===== src/rtl/pipe_hazard_ctrl_pkg.sv =====
// Shared types and encodings for the pipeline hazard controller.
package pipe_hazard_ctrl_pkg;

  typedef enum logic [1:0] {
    ST_RUN      = 2'd0,
    ST_LU_STALL = 2'd1,
    ST_HALT     = 2'd2
  } state_e;

  localparam logic [1:0] FWD_RF  = 2'd0;
  localparam logic [1:0] FWD_EX  = 2'd1;
  localparam logic [1:0] FWD_MEM = 2'd2;

  localparam logic [31:0] HALT_CODE_DEF = 32'd10;

  // EX wins over MEM; $zero is never forwarded.
  function automatic logic [1:0] fwd_sel(input logic [4:0] src,
                                         input logic [4:0] ex_dst,
                                         input logic       ex_we,
                                         input logic [4:0] mem_dst,
                                         input logic       mem_we);
    if (ex_we && ex_dst != 5'd0 && ex_dst == src)
      return FWD_EX;
    else if (mem_we && mem_dst != 5'd0 && mem_dst == src)
      return FWD_MEM;
    else
      return FWD_RF;
  endfunction

endpackage


===== src/rtl/pipe_hazard_ctrl_perf_counter.sv =====
// Free-running wrap-around event counter with enable and sync reset.
module perf_counter #(
  parameter int CNT_W = 32
) (
  input  logic             clk,
  input  logic             rst,
  input  logic             en_i,
  output logic [CNT_W-1:0] cnt_o
);

  logic [CNT_W-1:0] cnt_q, cnt_d;

  always_comb begin
    cnt_d = cnt_q;
    if (en_i) cnt_d = cnt_q + 1'b1;
  end

  always_ff @(posedge clk) begin
    if (rst) cnt_q <= '0;
    else     cnt_q <= cnt_d;
  end

  assign cnt_o = cnt_q;

endmodule


===== src/rtl/pipe_hazard_ctrl.sv =====
// Load-use stall, redirect flush, syscall halt and operand forwarding control
// for a 5-stage pipeline, plus cycle/stall/redirect counters.
module pipe_hazard_ctrl
  import pipe_hazard_ctrl_pkg::*;
#(
  parameter logic [31:0] HALT_CODE = HALT_CODE_DEF,
  parameter int          CNT_W     = 32
) (
  input  logic             clk,
  input  logic             rst,
  input  logic [4:0]       id_r1_pos,
  input  logic [4:0]       id_r2_pos,
  input  logic             id_use_r1,
  input  logic             id_use_r2,
  input  logic [4:0]       ex_dst,
  input  logic             ex_reg_write,
  input  logic             ex_mem_read,
  input  logic [4:0]       mem_dst,
  input  logic             mem_reg_write,
  input  logic             ex_redirect,
  input  logic             ex_syscall,
  input  logic [31:0]      ex_v0,
  input  logic             resume,
  output logic             pc_hold,
  output logic             bubble_ex,
  output logic             flush_id,
  output logic [1:0]       fwd_r1,
  output logic [1:0]       fwd_r2,
  output logic             halted,
  output logic [CNT_W-1:0] cnt_cycles,
  output logic [CNT_W-1:0] cnt_stalls,
  output logic [CNT_W-1:0] cnt_redirects
);

  state_e state_q, state_d;
  logic   lu_hazard, halt_req, redir_acc;
  logic   en_cyc, en_stall, en_redir;
  logic [CNT_W-1:0] cyc_q, stall_q, redir_q;

  assign lu_hazard = ex_mem_read && ex_dst != 5'd0 &&
                     ((id_use_r1 && ex_dst == id_r1_pos) ||
                      (id_use_r2 && ex_dst == id_r2_pos));
  assign halt_req  = ex_syscall && ex_v0 == HALT_CODE;

  always_comb begin
    state_d   = state_q;
    pc_hold   = 1'b0;
    bubble_ex = 1'b0;
    flush_id  = 1'b0;
    halted    = 1'b0;
    redir_acc = 1'b0;
    fwd_r1    = fwd_sel(id_r1_pos, ex_dst, ex_reg_write, mem_dst, mem_reg_write);
    fwd_r2    = fwd_sel(id_r2_pos, ex_dst, ex_reg_write, mem_dst, mem_reg_write);
    if (rst) begin
      state_d = ST_RUN;
      fwd_r1  = FWD_RF;
      fwd_r2  = FWD_RF;
    end else begin
      unique case (state_q)
        ST_RUN: begin
          if (halt_req) begin
            flush_id  = 1'b1;
            bubble_ex = 1'b1;
            state_d   = ST_HALT;
          end else if (ex_redirect) begin
            flush_id  = 1'b1;
            bubble_ex = 1'b1;
            redir_acc = 1'b1;
          end else if (lu_hazard) begin
            pc_hold   = 1'b1;
            bubble_ex = 1'b1;
            state_d   = ST_LU_STALL;
          end
        end
        // EX holds the bubble just inserted; the load is now in MEM.
        ST_LU_STALL: begin
          state_d = ST_RUN;
          if (ex_redirect) begin
            flush_id  = 1'b1;
            bubble_ex = 1'b1;
            redir_acc = 1'b1;
          end
        end
        ST_HALT: begin
          pc_hold   = 1'b1;
          bubble_ex = 1'b1;
          halted    = 1'b1;
          fwd_r1    = FWD_RF;
          fwd_r2    = FWD_RF;
          if (resume) state_d = ST_RUN;
        end
        default: state_d = ST_RUN;
      endcase
    end
  end

  always_ff @(posedge clk) begin
    if (rst) state_q <= ST_RUN;
    else     state_q <= state_d;
  end

  assign en_cyc   = state_q != ST_HALT;
  assign en_stall = pc_hold && state_q != ST_HALT;
  assign en_redir = redir_acc;

  perf_counter #(.CNT_W(CNT_W)) u_cnt_cyc (
    .clk(clk), .rst(rst), .en_i(en_cyc), .cnt_o(cyc_q)
  );
  perf_counter #(.CNT_W(CNT_W)) u_cnt_stall (
    .clk(clk), .rst(rst), .en_i(en_stall), .cnt_o(stall_q)
  );
  perf_counter #(.CNT_W(CNT_W)) u_cnt_redir (
    .clk(clk), .rst(rst), .en_i(en_redir), .cnt_o(redir_q)
  );

  // Counters read as zero while reset is held, like every other output.
  assign cnt_cycles    = rst ? '0 : cyc_q;
  assign cnt_stalls    = rst ? '0 : stall_q;
  assign cnt_redirects = rst ? '0 : redir_q;

endmodule


===== config.mk =====
export PLATFORM = ihp-sg13g2
export DESIGN_NAME = pipe_hazard_ctrl
export DESIGN_NICKNAME = d
export VERILOG_FILES = /design/src/rtl/pipe_hazard_ctrl_pkg.sv /design/src/rtl/pipe_hazard_ctrl_perf_counter.sv /design/src/rtl/pipe_hazard_ctrl.sv
export SDC_FILE = /design/constraint.sdc
export NUM_CORES = 1
export LEC_CHECK = 0
export ABC_AREA = 1
export BUFFER_PORTS_ARGS = -buffer_cell sg13g2_buf_2
export CAP_MARGIN = 20
export CORE_UTILIZATION = 36
export CTS_CLUSTER_DIAMETER = 50
export DETAILED_ROUTE_END_ITERATION = 8
export SYNTH_ARGS = -nofsm -noshare
export SYNTH_HDL_FRONTEND = slang
export SYNTH_SLANG_ARGS = --single-unit

===== constraint.sdc =====
create_clock -name clk -period 2.4 [get_ports clk]
set_input_delay 0.24 -clock clk [delete_from_list [all_inputs] [get_ports clk]]
set_output_delay 0.24 -clock clk [all_outputs]
set_load 0.05 [all_outputs]

==> metrics.sh, run 1 <==
DIEAREA_SQ_UM=41800
FINISH.NET_COUNT=1135
PEAKVDDDROP_mV=4.28
FIN_CRIT_SH=0.936
GRT_ANTENNA_BEFORE_REPAIR=0
SETUP-TNS-FINAL_NS=0
INSERTION_DELAY_NS=0.30
PIN_COUNT_OF_THE_BIGGEST_NET_ENTERING_GLOBAL_ROUTING=17
ROUTED-WL-METAL3_MICRONS=9290
CRIT_PATH_END='u_cnt_stall.cnt_o[28]'
WORSTREG2REGEND='u_cnt_stall.cnt_o[28]'
SHARE_OF_THE_CORE_FILLED_WITH_CELLS_IN_THE_FINAL_LAYOUT=0.480
FAILING_CHECKS='fanout limit'
COMBINED_BUFFER_AND_INVERTER_COUNT_ALONG_THE_CRITICAL_PATH=1
P_TOTAL_W=0.00392
RESULT_OF_THE_RUN='finished with violations'
PERIOD_NEEDED_NS=2.25
INITIAL_CORE_UTIL=0.368
CTS_BUFFER_DEPTH=2
CTS_TREE='done'
SETUP.WORST_PATH.END_CLASS='flop'
POWER_PER_CELL_AREA_nW_PER_UM2=291
DRT_DRC_VIOLATIONS_LEFT=0
METAL4_WIRELENGTH_MICRONS=197
CP.DEPTH=15
CLK_ROOT_BUFFER_CELL='sg13g2_buf_8'
PARITY_GATE_SHARE_OF_THE_SYNTHESIZED_AREA_COUNTING_XOR_AND_XNOR_CELLS=0.0337
WORST_PIN_SLEW_NS=0.253
CRIT_PATH_MAX_FANOUT=6
PLACE.GP.CONGESTION=0.501
WORST_R2R_STARTPOINT='u_cnt_stall.cnt_o[1]'
COUNT_OF_PORT_BUFFERS_ADDED_DURING_PLACEMENT=165
DIE-HEIGHT_MICRONS=204
POST_DRT_VIA_CELL_RATIO=5.01
MAX_CAP_VIOL_COUNT=0
TIMING.CRITICAL_PATH.ARRIVAL_NS=2.43
CLK_TRANSITION_REPORTED_PATHS_NS=0.03
ACHIEVABLE-FREQUENCY_MHz=445
CRITICAL_PATH.STARTPOINT='u_cnt_stall.cnt_o[1]'
WORST_CLOCK_SKEW_NS=0.0144
DRT_WL_TOTAL_MICRONS=21800
CTS-BUFFERS-INSERTED=17
HOLDBUFCOUNTCTS=0
DRT_PASS1_ITERATIONS=4
POST_SYNTH_INST_COUNT=773
PLACEABLECOREAREA_SQ_UM=28100
LARGEST_FAMILY_OF_LOGIC_CELLS_BY_SYNTHESIZED_AREA='simple AND/OR/NAND/NOR gates'
DIE_W_MICRONS=204
SYNTH-COMPOUND-AREA-SHARE=0.0226
PLACE_HPWL_MICRONS=18100
YOSYSWARNINGS=1
POWER.LEAKAGE_nW=966
VIAS=5433
GRT_OVERFLOW_TOTAL=0
SYNTH.DISTINCT_CELLS=32
SYNTH_AREA_PER_CELL_SQ_UM=13.4
TIMING.SLEW.HEADROOM=0.899
IO_PINS=166
HOLD_PATH.CLASS='primary input to flop'
CTS.SINK_COUNT=98
GROUTE.USAGE.OVERALL=0.0701
CRIT_PATH_MAX_INCR_DELAY_NS=0.22
AVGROUTEDWIREPERCELL_MICRONS=20.1
SETUP_VIOLATIONS=0
REQUIRED_TIME_WORST_ENDPOINT_NS=2.58
SYNTH_AREA_SQ_UM=10300
METAL2_LENGTH_MICRONS=12300
HOLD_VIOL=0
YOSYS.AREA_SHARE.SIMPLE=0.388
SYNTH_SEQ_CELLS=98
GRT_PASS1_WL_MICRONS=34100
CP-START-KIND='flop'
HTREE_NUM_LEVELS=4
TIMING.REG2REG.SETUP_SLACK_NS=0.15
FINALMAXSLEWVIOLATIONS=0
PATH_CELLS='nand2_2 -> nor2_2 -> nand4_1 -> nor3_1 -> nand4_1 -> nor3_1 -> nand4_1 -> nor3_2 -> nand3_1 -> nor3_2 -> nand3_1 -> nor3_2 -> buf_1 -> xnor2_1 -> nor2_1'
WORST_R2R_PATH_DEPTH=15
ROW_COUNT=44
DRV_FANOUT=1
POSTROUTEANTENNANETS=0
GRT_PASS1_VIAS=5655
WORST_PATH_DOMINANT_CELL_FAMILY='simple AND/OR/NAND/NOR gates'
ANTENNADIODECOUNT=0
SYNTHTOLAYOUTAREAGROWTH_PCT=30.4
SYNTH-SEQ-AREA-SHARE=0.465
CRITPATHKIND='flop to flop'
MUXSHAREOFSYNTHAREA=0
TAPS=0
DRIVE_ABOVE_1_SHARE=0.200
CRITICAL_PATH.SLOWEST_CELL='sg13g2_nor3_2'
INITIALDRTVIOLATIONCOUNT=181
-- how the worst min path moves through the flow --
stage                                startpoint                     to  slack (ns)  cells after the start
after global placement    u_cnt_redir.cnt_o[31]  u_cnt_redir.cnt_o[31]        0.28                      1
after detailed placement  u_cnt_redir.cnt_o[31]  u_cnt_redir.cnt_o[31]        0.28                      1
final                                    resume             state_q[1]        0.18                      4
after global routing                     resume             state_q[1]        0.19                      4
after floorplan           u_cnt_redir.cnt_o[31]  u_cnt_redir.cnt_o[31]        0.26                      1
after CTS                                resume             state_q[1]        0.16                      4
-- worst reg2reg max path: stages (launching register included) --
cell,delay [ns]
sg13g2_dfrbpq_1,0.21
sg13g2_nand2_2,0.08
sg13g2_nor2_2,0.09
sg13g2_nand4_1,0.09
sg13g2_nor3_1,0.11
sg13g2_nand4_1,0.11
sg13g2_nor3_1,0.11
sg13g2_nand4_1,0.15
sg13g2_nor3_2,0.17
sg13g2_nand3_1,0.19
sg13g2_nor3_2,0.16
sg13g2_nand3_1,0.19
sg13g2_nor3_2,0.22
sg13g2_buf_1,0.12
sg13g2_xnor2_1,0.09
sg13g2_nor2_1,0.04
-- registers in the layout, indices dropped and copies added (netlist names) --
signal,count
u_cnt_redir.cnt_o,32
u_cnt_stall.cnt_o,32
state_q,2
u_cnt_cyc.cnt_o,32
-- logic make-up after synthesis --
kind of cell / Yosys count
AO/OA/AOI/OAI: 24
XOR/XNOR: 24
buffers and inverters: 149
flip-flops: 98
other: 1
AND/OR/NAND/NOR: 477
-- placed cells by master (no fill, tap or decap), types with 21 or more instances in the layout --
| master | instances |
|---|---|
| sg13g2_nor2_1 | 207 |
| sg13g2_buf_2 | 166 |
| sg13g2_inv_1 | 134 |
| sg13g2_tiehi | 98 |
| sg13g2_dfrbpq_1 | 97 |
| sg13g2_nor3_1 | 95 |
| sg13g2_nand2_1 | 51 |
| sg13g2_buf_1 | 41 |
| sg13g2_nor2b_1 | 27 |
| sg13g2_nand4_1 | 21 |
-- layer usage --
metal   vias up  share of wire  global-route usage
Metal5        -              0                   0
Metal4        0         0.0090                   0
Metal3       43           0.43               0.111
Metal2     2360           0.56               0.177
Metal1     3030              -                   -
-- stage by stage --
step	cells	instance area (sq um)	hold slack, ns	setup WS (ns)
finish	1085	13500	0.185	0.152
global route	1085	13500	0.187	-0.0158
CTS	1078	13400	0.161	0.124
detailed placement	1047	12600	0.280	0.0352
global placement	1047	12600	0.284	0.0782
floorplan	870	11000	0.260	0.467
-- synthesized netlist by cell type, drive strengths merged --
| library cell | instances | area, sq um |
|---|---|---|
| nor2 | 218 | 1610 |
| dfrbpq | 98 | 4800 |
| nand2b | 5 | 45.4 |
| a21oi | 12 | 114 |
| nand3b | 2 | 25.4 |
| and2 | 6 | 54.4 |
| o21ai | 8 | 72.6 |
| a22oi | 3 | 32.5 |
| xor2 | 7 | 102 |
| nor4 | 16 | 185 |
| inv | 126 | 708 |
| nor2b | 27 | 245 |
| nand4 | 21 | 229 |
| xnor2 | 17 | 247 |
| nand2 | 57 | 435 |
| or2 | 1 | 9.07 |
| tiehi | 1 | 7.26 |
| and3 | 3 | 38.1 |
| a221oi | 1 | 14.5 |
| buf | 23 | 225 |
| nand3 | 18 | 163 |
| nor3 | 103 | 971 |
-- what timing repair did --
item | 4_1_cts | 5_1_grt
setup endpoints to repair | 0 | 9
gates resized for setup | 0 | 7
setup buffers | 0 | 7
-- where the power goes --
part	switching [W]	internal [W]
combinational	0.000106	0.0000607
clock	0.000513	0.00102
sequential	0.00000524	0.00222
total	0.000624	0.00330
-- cell type report --
cell class,instances,area (sq um)
tie cells,98,711
multi-input cells,525,4630
flip-flops and latches,98,4800
repair buffers,207,1800
clock buffers,17,749
fillers,1742,14600
inverters,126,708
clock inverters,14,76.2
No activity file was read; power rests on OpenSTA's default activity.
==> inputs of run 2 (changes only) <==
- CTS_CLUSTER_SIZE: unset -> 5
- PLACE_DENSITY: unset -> 0.63
==> metrics.sh, run 2 (synthesized netlist as in run 1, its figures left out) <==
CP-START-KIND='flop'  # unchanged
TAPS=0  # unchanged
COUNT_OF_PORT_BUFFERS_ADDED_DURING_PLACEMENT=165  # unchanged
COMMONEST_CELLS_AFTER_ROUTING_FILL_AND_TAPS_ASIDE='sg13g2_nor2_1 (208), sg13g2_buf_2 (165), sg13g2_inv_1 (134), sg13g2_dfrbpq_1 (98), sg13g2_tiehi (98)'  # was sg13g2_nor2_1 (207), sg13g2_buf_2 (166), sg13g2_inv_1 (134), sg13g2_tiehi (98), sg13g2_dfrbpq_1 (97)
TOTAL_NET_SWITCHING_POWER_W=0.000620  # was 0.000624 W
SWSHARE=0.158  # was 0.159
FAILING_CHECKS='fanout limit'  # unchanged
CTS_BUFFER_DEPTH=2  # unchanged
CTS-BUFFERS-INSERTED=17  # unchanged
DRT_DRC_VIOLATIONS_LEFT=0  # unchanged
FINALMAXSLEWVIOLATIONS=0  # unchanged
DETAILEDPLACE.WORSTSLACK_NS=0.0887  # was 0.0352 ns
PIN_COUNT_OF_THE_BIGGEST_NET_ENTERING_GLOBAL_ROUTING=17  # unchanged
CRIT_PATH_MAX_INCR_DELAY_NS=0.20  # was 0.22 ns
REQUIRED_TIME_WORST_ENDPOINT_NS=2.58  # about the same
PEAKVDDDROP_mV=2.88  # was 4.28 mV
FINAL_CELLS=1083  # was 1085
CRITICAL_PATH.SLOWEST_CELL='sg13g2_dfrbpq_1'  # was sg13g2_nor3_2
PLACE.GP.CONGESTION=0.517  # was 0.501
GRT_PASS1_VIAS=5558  # was 5655
POWER_PER_CELL_AREA_nW_PER_UM2=291  # about the same
HOLD_PATH.CLASS='primary input to flop'  # unchanged
SHARE_OF_THE_CORE_FILLED_WITH_CELLS_IN_THE_FINAL_LAYOUT=0.479  # was 0.480
IO_PINS=166  # unchanged
ROW_COUNT=44  # unchanged
GRT_SETUP_UNREPAIRED='false'
INSERTION_DELAY_NS=0.30  # about the same
DIEAREA_SQ_UM=41800  # unchanged
PLACEABLECOREAREA_SQ_UM=28100  # unchanged
SETUP.WORST_PATH.END_CLASS='flop'  # unchanged
HTREE_NUM_LEVELS=4  # unchanged
INTERNAL-POWER_W=0.00330  # about the same
FIN_WORST_HOLD_SLACK_NS=0.148  # was 0.185 ns
FINISH.NET_COUNT=1133  # was 1135
INITIALDRTVIOLATIONCOUNT=225  # was 181
SETUP-TNS-FINAL_NS=0  # unchanged
DIE_W_MICRONS=204  # unchanged
DIE-HEIGHT_MICRONS=204  # unchanged
COMBPWRFRAC=0.043  # about the same
NUMPLACEDINSTANCES=1048  # was 1047
POWER.LEAKAGE_nW=967  # was 966 nW
SEQUENTIALPOWERSHARE=0.568  # was 0.567
PATH_CELLS='nand2_2 -> nor2_2 -> nand4_1 -> nor3_1 -> nand4_1 -> nor3_1 -> nand4_1 -> nor3_2 -> nand3_1 -> nor3_2 -> nand3_1 -> nor3_2 -> buf_1 -> nand3_1 -> nand2_1 -> nor2b_1'  # was nand2_2 -> nor2_2 -> nand4_1 -> nor3_1 -> nand4_1 -> nor3_1 -> nand4_1 -> nor3_2 -> nand3_1 -> nor3_2 -> nand3_1 -> nor3_2 -> buf_1 -> xnor2_1 -> nor2_1
PLACE_HPWL_MICRONS=18100  # about the same
MAX_CAP_VIOL_COUNT=0  # unchanged
WORST_PIN_SLEW_NS=0.293  # was 0.253 ns
FIN_CRIT_SH=0.906  # was 0.936
CRITPATHKIND='flop to flop'  # unchanged
P_CLK_FRAC=0.389  # was 0.390
POST_DRT_VIA_CELL_RATIO=4.98  # was 5.01
COMBINED_BUFFER_AND_INVERTER_COUNT_ALONG_THE_CRITICAL_PATH=1  # unchanged
DRV_FANOUT=1  # unchanged
LAYOUT.CELLS.MOST_COMMON='sg13g2_nor2_1'  # unchanged
CRIT_PATH_MAX_FANOUT=5  # was 6
GROUTE.USAGE.OVERALL=0.0699  # was 0.0701
ANTENNADIODECOUNT=0  # unchanged
TIMING.SLEW.HEADROOM=0.883  # was 0.899
GRT_ANTENNA_BEFORE_REPAIR=0  # unchanged
DRIVE_ABOVE_1_SHARE=0.199  # was 0.200
HOLD_VIOL=0  # unchanged
AVGROUTEDWIREPERCELL_MICRONS=20.2  # was 20.1 microns
FILLER_CELL_COUNT=1746  # was 1742
WORST_PATH_DOMINANT_CELL_FAMILY='simple AND/OR/NAND/NOR gates'  # unchanged
INITIAL_CORE_UTIL=0.368  # unchanged
POSTROUTEANTENNANETS=0  # unchanged
TIMING.CRITICAL_PATH.ARRIVAL_NS=2.36  # was 2.43 ns
CTS_TREE='done'  # unchanged
FF_LATCH_AREA_SQ_UM=4800  # about the same
MULTI_INPUT_AREA_SQ_UM=4630  # about the same
GRT_OVERFLOW_TOTAL=0  # unchanged
DRT_PASS1_ITERATIONS=4  # unchanged
CLK_ROOT_BUFFER_CELL='sg13g2_buf_8'  # unchanged
WORST_CLOCK_SKEW_NS=0.00453  # was 0.0144 ns
CTS.SINK_COUNT=98  # unchanged
DRT_WL_TOTAL_MICRONS=21900  # was 21800 microns
SETUP_VIOLATIONS=0  # unchanged
ACHIEVABLE-FREQUENCY_MHz=460  # was 445 MHz
SYNTHTOLAYOUTAREAGROWTH_PCT=30.3  # was 30.4%
GRT_PASS1_WL_MICRONS=34300  # was 34100 microns
CLK_TRANSITION_REPORTED_PATHS_NS=0.03  # about the same
FINAL.SETUP.WORST_SLACK_NS=0.225  # was 0.152 ns
RESULT_OF_THE_RUN='finished with violations'  # unchanged
PERIOD_NEEDED_NS=2.18  # was 2.25 ns
VIAS=5396  # was 5433
## run 2: what timing repair did
item / 4_1_cts / 5_1_grt
setup buffers: 0 / 4
resized for setup: 0 / 6
hold buffers: 0 / 0
setup endpoints to repair: 0 / 6
endpoints found under the hold margin: 0 / 0
## run 2: worst register-to-register path, stage delays in order (launching register included)
cell             delay [ns]
sg13g2_dfrbpq_1        0.20
sg13g2_nand2_2         0.08
sg13g2_nor2_2          0.09
sg13g2_nand4_1         0.11
sg13g2_nor3_1          0.11
sg13g2_nand4_1         0.11
sg13g2_nor3_1          0.12
sg13g2_nand4_1         0.13
sg13g2_nor3_2          0.12
sg13g2_nand3_1         0.19
sg13g2_nor3_2          0.16
sg13g2_nand3_1         0.19
sg13g2_nor3_2          0.18
sg13g2_buf_1           0.12
sg13g2_nand3_1         0.07
sg13g2_nand2_1         0.05
sg13g2_nor2b_1         0.03
## run 2: through the flow
stage,power (W),area [sq um]
after floorplan,0.00235,11000
after global placement,0.00241,12600
after detailed placement,0.00241,12600
after CTS,0.00395,13400
after global routing,0.00404,13500
final,0.00392,13500
## run 2: metal layers
metal | global-route usage | routed length (microns) | up-vias
Metal4 | 0 | 132 | 0
Metal5 | 0 | 0 | -
Metal2 | 0.174 | 12400 | 2328
Metal1 | - | - | 3030
Metal3 | 0.112 | 9320 | 38
## run 2: worst paths after layout
path / slack (ns) / from / depth (start not counted) / to
worst max-delay path: 0.22 / u_cnt_stall.cnt_o[1] / 16 / u_cnt_stall.cnt_o[31]
worst min-delay path: 0.15 / rst / 2 / u_cnt_cyc.cnt_o[3]
worst max register to register: 0.22 / u_cnt_stall.cnt_o[1] / 16 / u_cnt_stall.cnt_o[31]
worst min register to register: 0.30 / u_cnt_cyc.cnt_o[24] / 2 / u_cnt_cyc.cnt_o[24]
## run 2: final cells by class
| class | count | share of cell area |
|---|---|---|
| Sequential cell | 98 | 0.357 |
| Multi-Input combinational cell | 525 | 0.344 |
| Clock inverter | 14 | 0.00566 |
| Tie cell | 98 | 0.0528 |
| Inverter | 126 | 0.0526 |
| Clock buffer | 17 | 0.0557 |
| Timing Repair Buffer | 205 | 0.133 |
## run 2: power by group through the flow
stage	Combinational, W	Clock [W]	Sequential, W
2_1_floorplan	0.000101	0	0.00224
3_3_place_gp	0.000164	0	0.00225
3_5_place_dp	0.000165	0	0.00225
4_1_cts	0.000166	0.00156	0.00222
5_1_grt	0.000186	0.00163	0.00222
6_report	0.000167	0.00153	0.00222
==> inputs of run 3 (changes only) <==
- BUFFER_PORTS_ARGS: -buffer_cell sg13g2_buf_2 -> unset
- DONT_BUFFER_PORTS: unset -> 1
- PLACE_DENSITY: 0.63 -> 0.56
==> metrics.sh, run 3 (synthesized netlist as in run 1, its figures left out) <==
PEAKVDDDROP_mV=6.29  # was 2.88 mV
ROUTED-WL-METAL3_MICRONS=9080  # was 9320 microns
POST_DRT_VIA_CELL_RATIO=5.37  # was 4.98
WORST_CLOCK_SKEW_NS=0.0134  # was 0.00453 ns
DIE_W_MICRONS=204  # unchanged
ROUTE.TOP_LAYER_USED='Metal4'  # unchanged
CLK_TRANSITION_REPORTED_PATHS_NS=0.03  # about the same
INSERTION_DELAY_NS=0.31  # was 0.30 ns
INITIAL_CORE_UTIL=0.368  # unchanged
HTREE_NUM_LEVELS=4  # unchanged
CRIT_PATH_MAX_INCR_DELAY_NS=0.20  # about the same
CTS_BUFFER_DEPTH=2  # unchanged
POWER.LEAKAGE_nW=1050  # was 967 nW
REQUIRED_TIME_WORST_ENDPOINT_NS=2.58  # about the same
SYNTHTOLAYOUTAREAGROWTH_PCT=13.6  # was 30.3%
DRT_WL_TOTAL_MICRONS=20400  # was 21900 microns
ACHIEVABLE-FREQUENCY_MHz=466  # was 460 MHz
HOLD_VIOL=0  # unchanged
CLK_ROOT_BUFFER_CELL='sg13g2_buf_8'  # unchanged
FIN_CRIT_SH=0.894  # was 0.906
DRT_PASS1_ITERATIONS=4  # unchanged
FINISH.NET_COUNT=937  # was 1133
METAL2_LENGTH_MICRONS=11000  # was 12400 microns
LAYOUT.CELLS.MOST_COMMON='sg13g2_nor2_1'  # unchanged
COMMONEST_CELLS_AFTER_ROUTING_FILL_AND_TAPS_ASIDE='sg13g2_nor2_1 (208), sg13g2_inv_1 (134), sg13g2_dfrbpq_1 (98), sg13g2_tiehi (98), sg13g2_nor3_1 (94)'  # was sg13g2_nor2_1 (208), sg13g2_buf_2 (165), sg13g2_inv_1 (134), sg13g2_dfrbpq_1 (98), sg13g2_tiehi (98)
CRITICAL_PATH.SLOWEST_CELL='sg13g2_dfrbpq_1'  # unchanged
DRV_FANOUT=1  # unchanged
PLACE.GP.CONGESTION=0.510  # was 0.517
COMBPWRFRAC=0.022  # was 0.043
ANTENNADIODECOUNT=0  # unchanged
HOLDBUFCOUNTCTS=0  # unchanged
SWSHARE=0.152  # was 0.158
METAL4_WIRELENGTH_MICRONS=313  # was 132 microns
CRITPATHKIND='flop to flop'  # unchanged
CRIT_PATH_MAX_FANOUT=4  # was 5
CP-START-KIND='flop'  # unchanged
SETUP-TNS-FINAL_NS=0  # unchanged
MAX_CAP_VIOL_COUNT=0  # unchanged
SETUP.WORST_PATH.END_CLASS='flop'  # unchanged
PLACEABLECOREAREA_SQ_UM=28100  # unchanged
RESULT_OF_THE_RUN='finished with violations'  # unchanged
GRT_PASS1_VIAS=5013  # was 5558
IO_PINS=166  # unchanged
CTS_TREE='done'  # unchanged
PLACE_HPWL_MICRONS=15900  # was 18100 microns
VIAS=4763  # was 5396
HOLD_PATH.CLASS='primary input to flop'  # unchanged
TIMING.CRITICAL_PATH.ARRIVAL_NS=2.33  # was 2.36 ns
TOTAL_NET_SWITCHING_POWER_W=0.000585  # was 0.000620 W
PATH_CELLS='nand2_2 -> nor2_2 -> nand4_1 -> nor3_1 -> nand4_1 -> nor3_1 -> nand4_1 -> nor3_2 -> nand3_1 -> nor3_2 -> nand3_1 -> nor3_2 -> buf_2 -> nand3_1 -> nand2_1 -> nor2b_1'  # was nand2_2 -> nor2_2 -> nand4_1 -> nor3_1 -> nand4_1 -> nor3_1 -> nand4_1 -> nor3_2 -> nand3_1 -> nor3_2 -> nand3_1 -> nor3_2 -> buf_1 -> nand3_1 -> nand2_1 -> nor2b_1
GROUTE.USAGE.OVERALL=0.0668  # was 0.0699
GRT_SETUP_UNREPAIRED='false'  # unchanged
SETUP_VIOLATIONS=0  # unchanged
GRT_PASS1_WL_MICRONS=31900  # was 34300 microns
POST_ROUTE_CELL_AREA_SQ_UM=11700  # was 13500 sq um
DRT_DRC_VIOLATIONS_LEFT=0  # unchanged
WORST_PIN_SLEW_NS=0.557  # was 0.293 ns
TAPS=0  # unchanged
SEQUENTIALPOWERSHARE=0.578  # was 0.568
PERIOD_NEEDED_NS=2.15  # was 2.18 ns
DIE-HEIGHT_MICRONS=204  # unchanged
PLACED_AREA_SQ_UM=10900  # was 12600 sq um
GRT_ANTENNA_BEFORE_REPAIR=0  # unchanged
DRIVE_ABOVE_1_SHARE=0.0586  # was 0.199
POWER_PER_CELL_AREA_nW_PER_UM2=328  # was 291 nW/um^2
GRT_OVERFLOW_TOTAL=0  # unchanged
TIMING.SLEW.HEADROOM=0.778  # was 0.883
INTERNAL-POWER_W=0.00326  # was 0.00330 W
INITIALDRTVIOLATIONCOUNT=245  # was 225
AVGROUTEDWIREPERCELL_MICRONS=23.0  # was 20.2 microns
PIN_COUNT_OF_THE_BIGGEST_NET_ENTERING_GLOBAL_ROUTING=188  # was 17
COUNT_OF_PORT_BUFFERS_ADDED_DURING_PLACEMENT=0  # was 165
FINALMAXSLEWVIOLATIONS=0  # unchanged
FAILING_CHECKS='fanout limit'  # unchanged
CTS-BUFFERS-INSERTED=17  # unchanged
ROW_COUNT=44  # unchanged
POSTROUTEANTENNANETS=0  # unchanged
CTS.SINK_COUNT=98  # unchanged
P_CLK_FRAC=0.400  # was 0.389
DIEAREA_SQ_UM=41800  # unchanged
[run 3: changes by cell type in the layout (fill, tap and decap cells not counted), sizes merged]
cell / change
buf: -196
[run 3: cell type report]
type	instances	area, sq um
clock buffers	17	749
clock inverters	14	76.2
fillers	1816	16400
inverters	126	708
multi-input cells	525	4630
flip-flops and latches	98	4800
tie cells	98	711
repair buffers	9	68.9
[run 3: metal layers]
layer / up-vias / global-route usage
Metal4: 0 / 0
Metal1: 2636 / -
Metal3: 33 / 0.108
Metal5: - / 0
Metal2: 2094 / 0.165
[run 3: path summary, 6_finish.rpt]
check	endpoint	depth (start not counted)	start	slack, ns
hold reg to reg	u_cnt_redir.cnt_o[31]	1	u_cnt_redir.cnt_o[31]	0.29
setup / recovery	u_cnt_stall.cnt_o[29]	16	u_cnt_stall.cnt_o[1]	0.25
hold / removal	state_q[1]	1	rst	0.03
setup reg to reg	u_cnt_stall.cnt_o[29]	16	u_cnt_stall.cnt_o[1]	0.25
[run 3: power groups by stage]
stage	clock [W]	combinational, W	sequential [W]
finish	0.00154	0.0000849	0.00222
global route	0.00166	0.0000977	0.00222
CTS	0.00159	0.0000837	0.00222
detailed placement	0	0.0000834	0.00225
global placement	0	0.0000837	0.00225
floorplan	0	0.000101	0.00224
[run 3: what timing repair did]
| item | in CTS | in global routing |
|---|---|---|
| setup buffers | 0 | 4 |
| gates resized for setup | 0 | 6 |
| setup endpoints to repair | 0 | 10 |
[run 3: stage by stage]
stage                     setup slack, ns  hold slack, ns  power (W)   util  std cells
after floorplan                     0.467           0.260    0.00235      -        870
after global placement              0.117           0.279    0.00233  0.386        852
after detailed placement            0.116           0.277    0.00233  0.386        852
after CTS                           0.107          0.0719    0.00390  0.415        883
after global routing              0.00484           0.139    0.00398  0.418        887
final                               0.254          0.0343    0.00385  0.418        887
[run 3: worst max-delay path, delay by kind of cell, from the launching register on]
| kind | cells | cell delay, ns |
|---|---|---|
| AND/OR/NAND/NOR | 15 | 1.70 |
| buffers and inverters | 1 | 0.13 |
| flip-flops | 1 | 0.20 |
